**src/rtl/rst_seq_ctrl.sv**
```systemverilog
// Power-up / reset sequencer: releases PUONOUT, CE0, RESB and CPURSOUTB in order
// and re-runs the release on a filtered external reset, software request or lock loss.
module rst_seq_ctrl #(
    parameter int PU_CYCLES   = 16,
    parameter int RES_CYCLES  = 8,
    parameter int CPU_CYCLES  = 4,
    parameter int FILT_CYCLES = 3,
    parameter int CNT_W       = 8
) (
    input  logic       clk,
    input  logic       rst,
    input  logic       ext_resb_n,
    input  logic       sw_rst_req,
    input  logic       pll_lock,
    output logic       PUONOUT,
    output logic       CE0,
    output logic       RESB,
    output logic       CPURSOUTB,
    output logic [2:0] seq_state,
    output logic [7:0] restart_cnt
);

    localparam logic [2:0] ST_PU    = 3'd0;
    localparam logic [2:0] ST_WLOCK = 3'd1;
    localparam logic [2:0] ST_RES   = 3'd2;
    localparam logic [2:0] ST_CPU   = 3'd3;
    localparam logic [2:0] ST_RUN   = 3'd4;

    localparam logic [CNT_W-1:0] PU_LOAD  = CNT_W'(PU_CYCLES - 1);
    localparam logic [CNT_W-1:0] RES_LOAD = CNT_W'(RES_CYCLES - 1);
    localparam logic [CNT_W-1:0] CPU_LOAD = CNT_W'(CPU_CYCLES - 1);
    localparam logic [CNT_W-1:0] CNT_ONE  = CNT_W'(1);
    localparam logic [3:0]       FILT_MAX = 4'(FILT_CYCLES);

    logic [2:0]       state, state_nxt;
    logic [CNT_W-1:0] cnt, cnt_nxt;
    logic [1:0]       ext_sync, lock_sync;
    logic             ext_resb_s, lock_s;
    logic [3:0]       filt_cnt;
    logic             filt_req;
    logic             restart;

    // Synchronisers reset to the "no request" / "not locked" levels.
    always_ff @(posedge clk or posedge rst) begin
        if (rst) begin
            ext_sync  <= 2'b11;
            lock_sync <= 2'b00;
        end else begin
            // NOTE: non-blocking so both flops of each chain sample pre-edge values.
            ext_sync  <= {ext_sync[0], ext_resb_n};
            lock_sync <= {lock_sync[0], pll_lock};
        end
    end

    assign ext_resb_s = ext_sync[1];
    assign lock_s     = lock_sync[1];

    // Counter saturates at FILT_MAX, so one low assertion yields one filt_req pulse.
    always_ff @(posedge clk or posedge rst) begin
        if (rst) begin
            filt_cnt <= 4'd0;
            filt_req <= 1'b0;
        end else if (ext_resb_s) begin
            filt_cnt <= 4'd0;
            filt_req <= 1'b0;
        end else if (filt_cnt != FILT_MAX) begin
            filt_cnt <= filt_cnt + 4'd1;
            filt_req <= (filt_cnt == FILT_MAX - 4'd1);
        end else begin
            filt_req <= 1'b0;
        end
    end

    // Lock is not a restart cause while already waiting for it.
    always_comb begin
        case (state)
            ST_WLOCK:              restart = filt_req | sw_rst_req;
            ST_RES, ST_CPU, ST_RUN: restart = filt_req | sw_rst_req | ~lock_s;
            default:               restart = 1'b0;
        endcase
    end

    always_comb begin
        // NOTE: defaults first so no path leaves a variable unassigned (no latches).
        state_nxt = state;
        cnt_nxt   = cnt;
        if (restart) begin
            state_nxt = ST_WLOCK;
            cnt_nxt   = '0;
        end else begin
            case (state)
                ST_PU: begin
                    if (cnt == '0) state_nxt = ST_WLOCK;
                    else           cnt_nxt   = cnt - CNT_ONE;
                end
                ST_WLOCK: begin
                    if (lock_s) begin
                        state_nxt = ST_RES;
                        cnt_nxt   = RES_LOAD;
                    end
                end
                ST_RES: begin
                    if (cnt == '0) begin
                        state_nxt = ST_CPU;
                        cnt_nxt   = CPU_LOAD;
                    end else begin
                        cnt_nxt = cnt - CNT_ONE;
                    end
                end
                ST_CPU: begin
                    if (cnt == '0) state_nxt = ST_RUN;
                    else           cnt_nxt   = cnt - CNT_ONE;
                end
                ST_RUN: begin
                end
                default: begin
                    state_nxt = ST_WLOCK;
                    cnt_nxt   = '0;
                end
            endcase
        end
    end

    // Qualifiers are flopped from the next-state decode so they change on the
    // same edge as the state register and are glitch-free.
    always_ff @(posedge clk or posedge rst) begin
        if (rst) begin
            state       <= ST_PU;
            cnt         <= PU_LOAD;
            PUONOUT     <= 1'b0;
            CE0         <= 1'b0;
            RESB        <= 1'b0;
            CPURSOUTB   <= 1'b0;
            restart_cnt <= 8'd0;
        end else begin
            state     <= state_nxt;
            cnt       <= cnt_nxt;
            PUONOUT   <= (state_nxt == ST_WLOCK) || (state_nxt == ST_RES) ||
                         (state_nxt == ST_CPU)   || (state_nxt == ST_RUN);
            CE0       <= (state_nxt == ST_RES) || (state_nxt == ST_CPU) || (state_nxt == ST_RUN);
            RESB      <= (state_nxt == ST_CPU) || (state_nxt == ST_RUN);
            CPURSOUTB <= (state_nxt == ST_RUN);
            if (restart && (restart_cnt != 8'hFF)) begin
                restart_cnt <= restart_cnt + 8'd1;
            end
        end
    end

    assign seq_state = state;

endmodule
```
**config.mk**
```make
export PLATFORM = asap7
export DESIGN_NAME = rst_seq_ctrl
export DESIGN_NICKNAME = d
export VERILOG_FILES = /design/src/rtl/rst_seq_ctrl.sv
export SDC_FILE = /design/constraint.sdc
export NUM_CORES = 1
export LEC_CHECK = 0
export BUFFER_PORTS_ARGS = -buffer_cell BUFx2_ASAP7_75t_R
export CELL_PAD_IN_SITES_DETAIL_PLACEMENT = 0
export CELL_PAD_IN_SITES_GLOBAL_PLACEMENT = 1
export CORE_MARGIN = 3
export CORE_UTILIZATION = 48
export CORNER = BC
export CTS_CLUSTER_DIAMETER = 20
export DETAILED_ROUTE_END_ITERATION = 16
export PLACE_DENSITY = 0.78
export SLEW_MARGIN = 15
export SYNTH_ARGS = -nofsm -noshare
export SYNTH_HDL_FRONTEND = slang
export SYNTH_SLANG_ARGS = --single-unit
```
**constraint.sdc**
```tcl
# times in ps, capacitances in fF
create_clock -name clk -period 440 [get_ports clk]
set_input_delay 66 -clock clk [delete_from_list [all_inputs] [get_ports clk]]
set_output_delay 66 -clock clk [all_outputs]
set_load 1 [all_outputs]
```
-- Word-level counts from Yosys, hierarchy flattened
Index checks and enable logic that the tools add are counted.
- add/subtract/negate cells: 3
- eq/ne operators: 14
- muxes and demuxes: 16
- bitwise operators: 3
- reductions and logical operators: 13
- operators with widths (kind ; count):
    two-way mux 8 bit ; 4
    one-hot mux 8 bit (4 select lines) ; 1
    two-way mux 3 bit ; 5
    one-hot mux 3 bit (5 select lines) ; 1
    equality test 3 x 2 -> 1 bit (second input constant) ; 4
    adder 8 x 1 -> 8 bit (second input constant) ; 1
    zero test 8 bit ; 1
    two-way mux 4 bit ; 2
    != test 8 bit (second input constant) ; 1
    subtractor 8 x 1 -> 8 bit (second input constant) ; 1
    equality test 3 x 1 -> 1 bit (second input constant) ; 2
    equality test 3 bit (second input constant) ; 2
    logical OR 1 bit ; 6
    != test 3 bit (second input constant) ; 2
    adder 4 x 1 -> 4 bit (second input constant) ; 1
    equality test 4 x 2 -> 1 bit (second input constant) ; 1
    != test 4 x 2 -> 1 bit (second input constant) ; 1
    zero test 3 bit ; 1
    AND reduction 3 bit ; 1
    OR reduction 3 bit ; 1
    two-way mux 1 bit ; 2
    != test 2 bit (second input constant) ; 1
    bitwise OR 1 bit ; 2
    one-hot mux 1 bit (2 select lines) ; 1
    4 further kinds ; 4
- bits in registers: 32
- input port bits: 5
- output and inout port bits: 15
- word-level logic and storage cells: 60

-- Depth between registers and ports, before layout
- word-level depth: 8
- mapped depth: 7
- depth with buffers taken out: 5

-- Least setup slack after synthesis
Ideal clock, no wire load.
- path kind: register -> register
- from: register state[1], in the netlist seq_state[1]
- to: register cnt[4]
- setup time: 15.1 ps
- arrival: 197.1 ps
- data required time: 424.9 ps
- path slack: 227.8 ps
- cell stages (with the launch flop): 7
- path buffers: 1
- period minus slack after synthesis: 212.2 ps
- path through: DFFASRHQNx1 BUFx3 XNOR2x2 AND4x1 AOI211x1 OA33x2 OAI21x1
- cells in the longest elaborated chain, start to end: 5
- elaborated cells between the ends (all ways): 14
- classes of those cells: eq/ne: 7; mux: 3; reduce/logical: 4
- ends and longest elaborated chain (what ; line ; source):
    from (decl) ; 35 ; logic [2:0] state, state_nxt;
    from (signal assigned) ; 136 ; state <= state_nxt;
    equality test 3 x 2 -> 1 bit / equality test 3 bit (equally long branches) ; 76, 91 ;
    OR reduction 3 bit ; 76 ; case (state)
    one-hot mux 1 bit (2 select lines) ; 76 ;
    != test 3 bit (no source line) / != test 2 bit (equally long branches) ; -- ;
    AND reduction 3 bit (no source line) ; -- ;
    to (signal assigned) ; 137 ; cnt <= cnt_nxt;
    to (decl) ; 36 ; logic [CNT_W-1:0] cnt, cnt_nxt;
Parallel ways exist; a longest one is shown, timed or not.
A chain may end at the register's enable or synchronous reset.

-- Worst setup path in the final report
- from: register state[0], in the netlist seq_state[0]
- to: register cnt[6]
Same word-level chain as after synthesis.

==> impl_metrics.tcl <==
set metrics [dict create \
    outcome "finished clean" \
    post_cts_resized 0 \
    power_leakage_nw 13.9 \
    grtUsageTotal_pct 3.25 \
    drv_cap 0 \
    finalHoldViolations 0 \
    viasPerCell 6.24 \
    final_cell_mix "DFFASRHQNx1, TIEHIx1, INVx1" \
    fillers 277 \
    synthAdderAreaFrac_pct 0 \
    drt_iter0_drc 54 \
    start_kind "flop" \
    tightest_slew_ps 93.0 \
    cp.arrival_ps 272 \
    clock_latency_ps 36 \
    routed_wl_um 474 \
    power.total_mw 0.532 \
    clkSinkCount 31 \
    dieArea_um2 175 \
    yosys.area.top_type_share_pct 46.6 \
    portBuffers 19 \
    layout-drive-gt1-share_pct 32.0 \
    die_h_um 13.2 \
    slew_headroom_pct 71.0 \
    clockBufferDepth 2 \
    m2_usage_pct 6.96 \
    syn2layout_area_growth_pct 16.9 \
    synth_seq_cells 31 \
    synth_seq_area_share_pct 46.6 \
    finalSetupViolations 0 \
    place_congestion 0.546 \
    diodes 0 \
    grt_pass1_vias 1533 \
    gr-total-overflow 0 \
    synthSimpleGateAreaFrac_pct 21.1 \
    syn-cell-area_um2 25.2 \
    first_pass_iters 2 \
    slew_violations 0 \
    crit_type "flop to flop" \
    endpoint_kind "flop" \
    initial_utilization_pct 52.0 \
    cts_buffers 5 \
    cp.required_ps 463 \
    wl_per_cell_um 1.76 \
    synth_compound_area_share_pct 18.9 \
    grt_max_degree 19 \
    p_per_area_mw_per_mm2 18100 \
    hold_buffers 0 \
    synth_cell_type_count 35 \
    avgSynthCellArea_um2 0.151 \
    finClkSkew_ps 2.90 \
    place_hpwl_um 374 \
    rows 25 \
    postCtsSetupRepairBufs 0 \
    worstHoldPathType "primary input to flop" \
    vdd_ir_drop_max_mv 3.34 \
    die_x_um 13.2 \
    cts_tree "done" \
    root_buffer "BUFx2" \
    synthTopCellsByArea "DFFASRHQNx1, INVx1, OA21x2" \
    multiInputGateArea_um2 11.2 \
    clock.fmax_mhz 4020 \
    clkTransAtPathRegs_ps 21 \
    synth_comb_area_leader "simple AND/OR/NAND/NOR gates" \
    finalSetupTns_ps 0 \
    drc_errors 0 \
    finalCritPeriodShare_pct 56.5 \
    drtAntennaViolNets 0 \
    io_pins 20 \
    htree_levels 2 \
    netlist_instances 167 \
    busiest_layer "M2" \
    use_m3_pct 5.91 \
    crit_path_max_fanout 10 \
    min_period_ps 248 \
    num_vias 1679 \
    yosysWarnings 1 \
    ff_latch_area_um2 11.8 \
    m4_usage_pct 2.29 \
    fin_nets 223 \
    yosys.area_share.xor_xnor_pct 4.51 \
    synth_top_area_cell "DFFASRHQNx1" \
    grt_pass1_wl_um 760 \
    rsz0062_at_grt "no" \
    core_um2 48.5 \
]
[stage by stage]
stage                     utilization (%)  setup WS, ps  hold slack (ps)  instances  area (µm²)
after global placement               59.2           202             30.9        261        28.7
after CTS                            60.8           194             25.4        269        29.5
final                                60.8           192             26.2        269        29.5
after detailed placement             59.2           197             31.1        261        28.7
after global routing                 60.8           185             23.3        269        29.5
after floorplan                         -           228             30.8        197        26.5
[cell usage after synthesis (all sizes together)]
cell type / n
OR2: 4
XNOR2: 6
OA33: 2
TIEHI: 1
OR3: 6
AOI211: 1
AND3: 10
AND5: 1
NAND2: 7
OR5: 3
INV: 31
OA31: 2
BUF: 6
AND2: 6
AO32: 8
OA211: 4
AO21: 3
AOI21: 2
XOR2: 1
NOR2: 4
OAI21: 4
DFFASRHQN: 31
NOR3: 2
OR4: 5
AO211: 2
OA21: 10
AND4: 5
[sequential cells by signal, summed over array words and instances (netlist names), 2 cells and up]
name,count
ext_sync,2
lock_sync,2
cnt,8
seq_state,2
restart_cnt,8
filt_cnt,4
[worst max-delay path, cell delays in order (launching register included)]
cell	delay, ps
DFFASRHQNx1	80
INVx8	17
AND4x2	37
AOI211x1	44
OA33x2	48
OAI21x1	7
[cell type report]
class / instances / share of cell area [%]
Inverter: 31 / 5.00
Multi-Input combinational cell: 98 / 38.0
Tap cell: 50 / 4.95
Timing Repair Buffer: 20 / 5.00
Sequential cell: 31 / 39.9
Tie cell: 31 / 4.60
Clock buffer: 8 / 2.52
[path summary, 6_finish.rpt]
path                                        start                       to  slack [ps]  cells after the start
max in group asynchronous                     rst       cnt[1]$_DFFE_PP1P_         316                      3
max reg2reg                seq_state[0]$_DFF_PP0_       cnt[6]$_DFFE_PP0P_         192                      5
min                                      pll_lock   lock_sync[0]$_DFF_PP0_          26                      1
max                        seq_state[0]$_DFF_PP0_       cnt[6]$_DFFE_PP0P_         192                      5
min reg2reg                lock_sync[0]$_DFF_PP0_   lock_sync[1]$_DFF_PP0_          31                      1
min in group asynchronous                     rst  filt_cnt[3]$_DFFE_PP0P_          46                      2
[logic make-up after synthesis]
logic type,Yosys count
xor+xnor,7
buf+inv,37
other cells,1
simple gates,53
flops,31
compound gates,38
[power breakdown]
group | internal [mW] | total (mW) | switching (mW)
logic | 0.144 | 0.277 | 0.133
registers | 0.136 | 0.184 | 0.0480
clock network | 0.0363 | 0.0718 | 0.0355
total | 0.316 | 0.532 | 0.216
[routing by layer]
layer / wire length [µm] / vias to the layer above
M1: - / 650
M2: 182 / 937
M3: 220 / 79
M4: 61 / 13
M5: 9 / 0
M6: 0 / 0
M7: 0 / -
No activity file was read; power rests on OpenSTA's default activity.
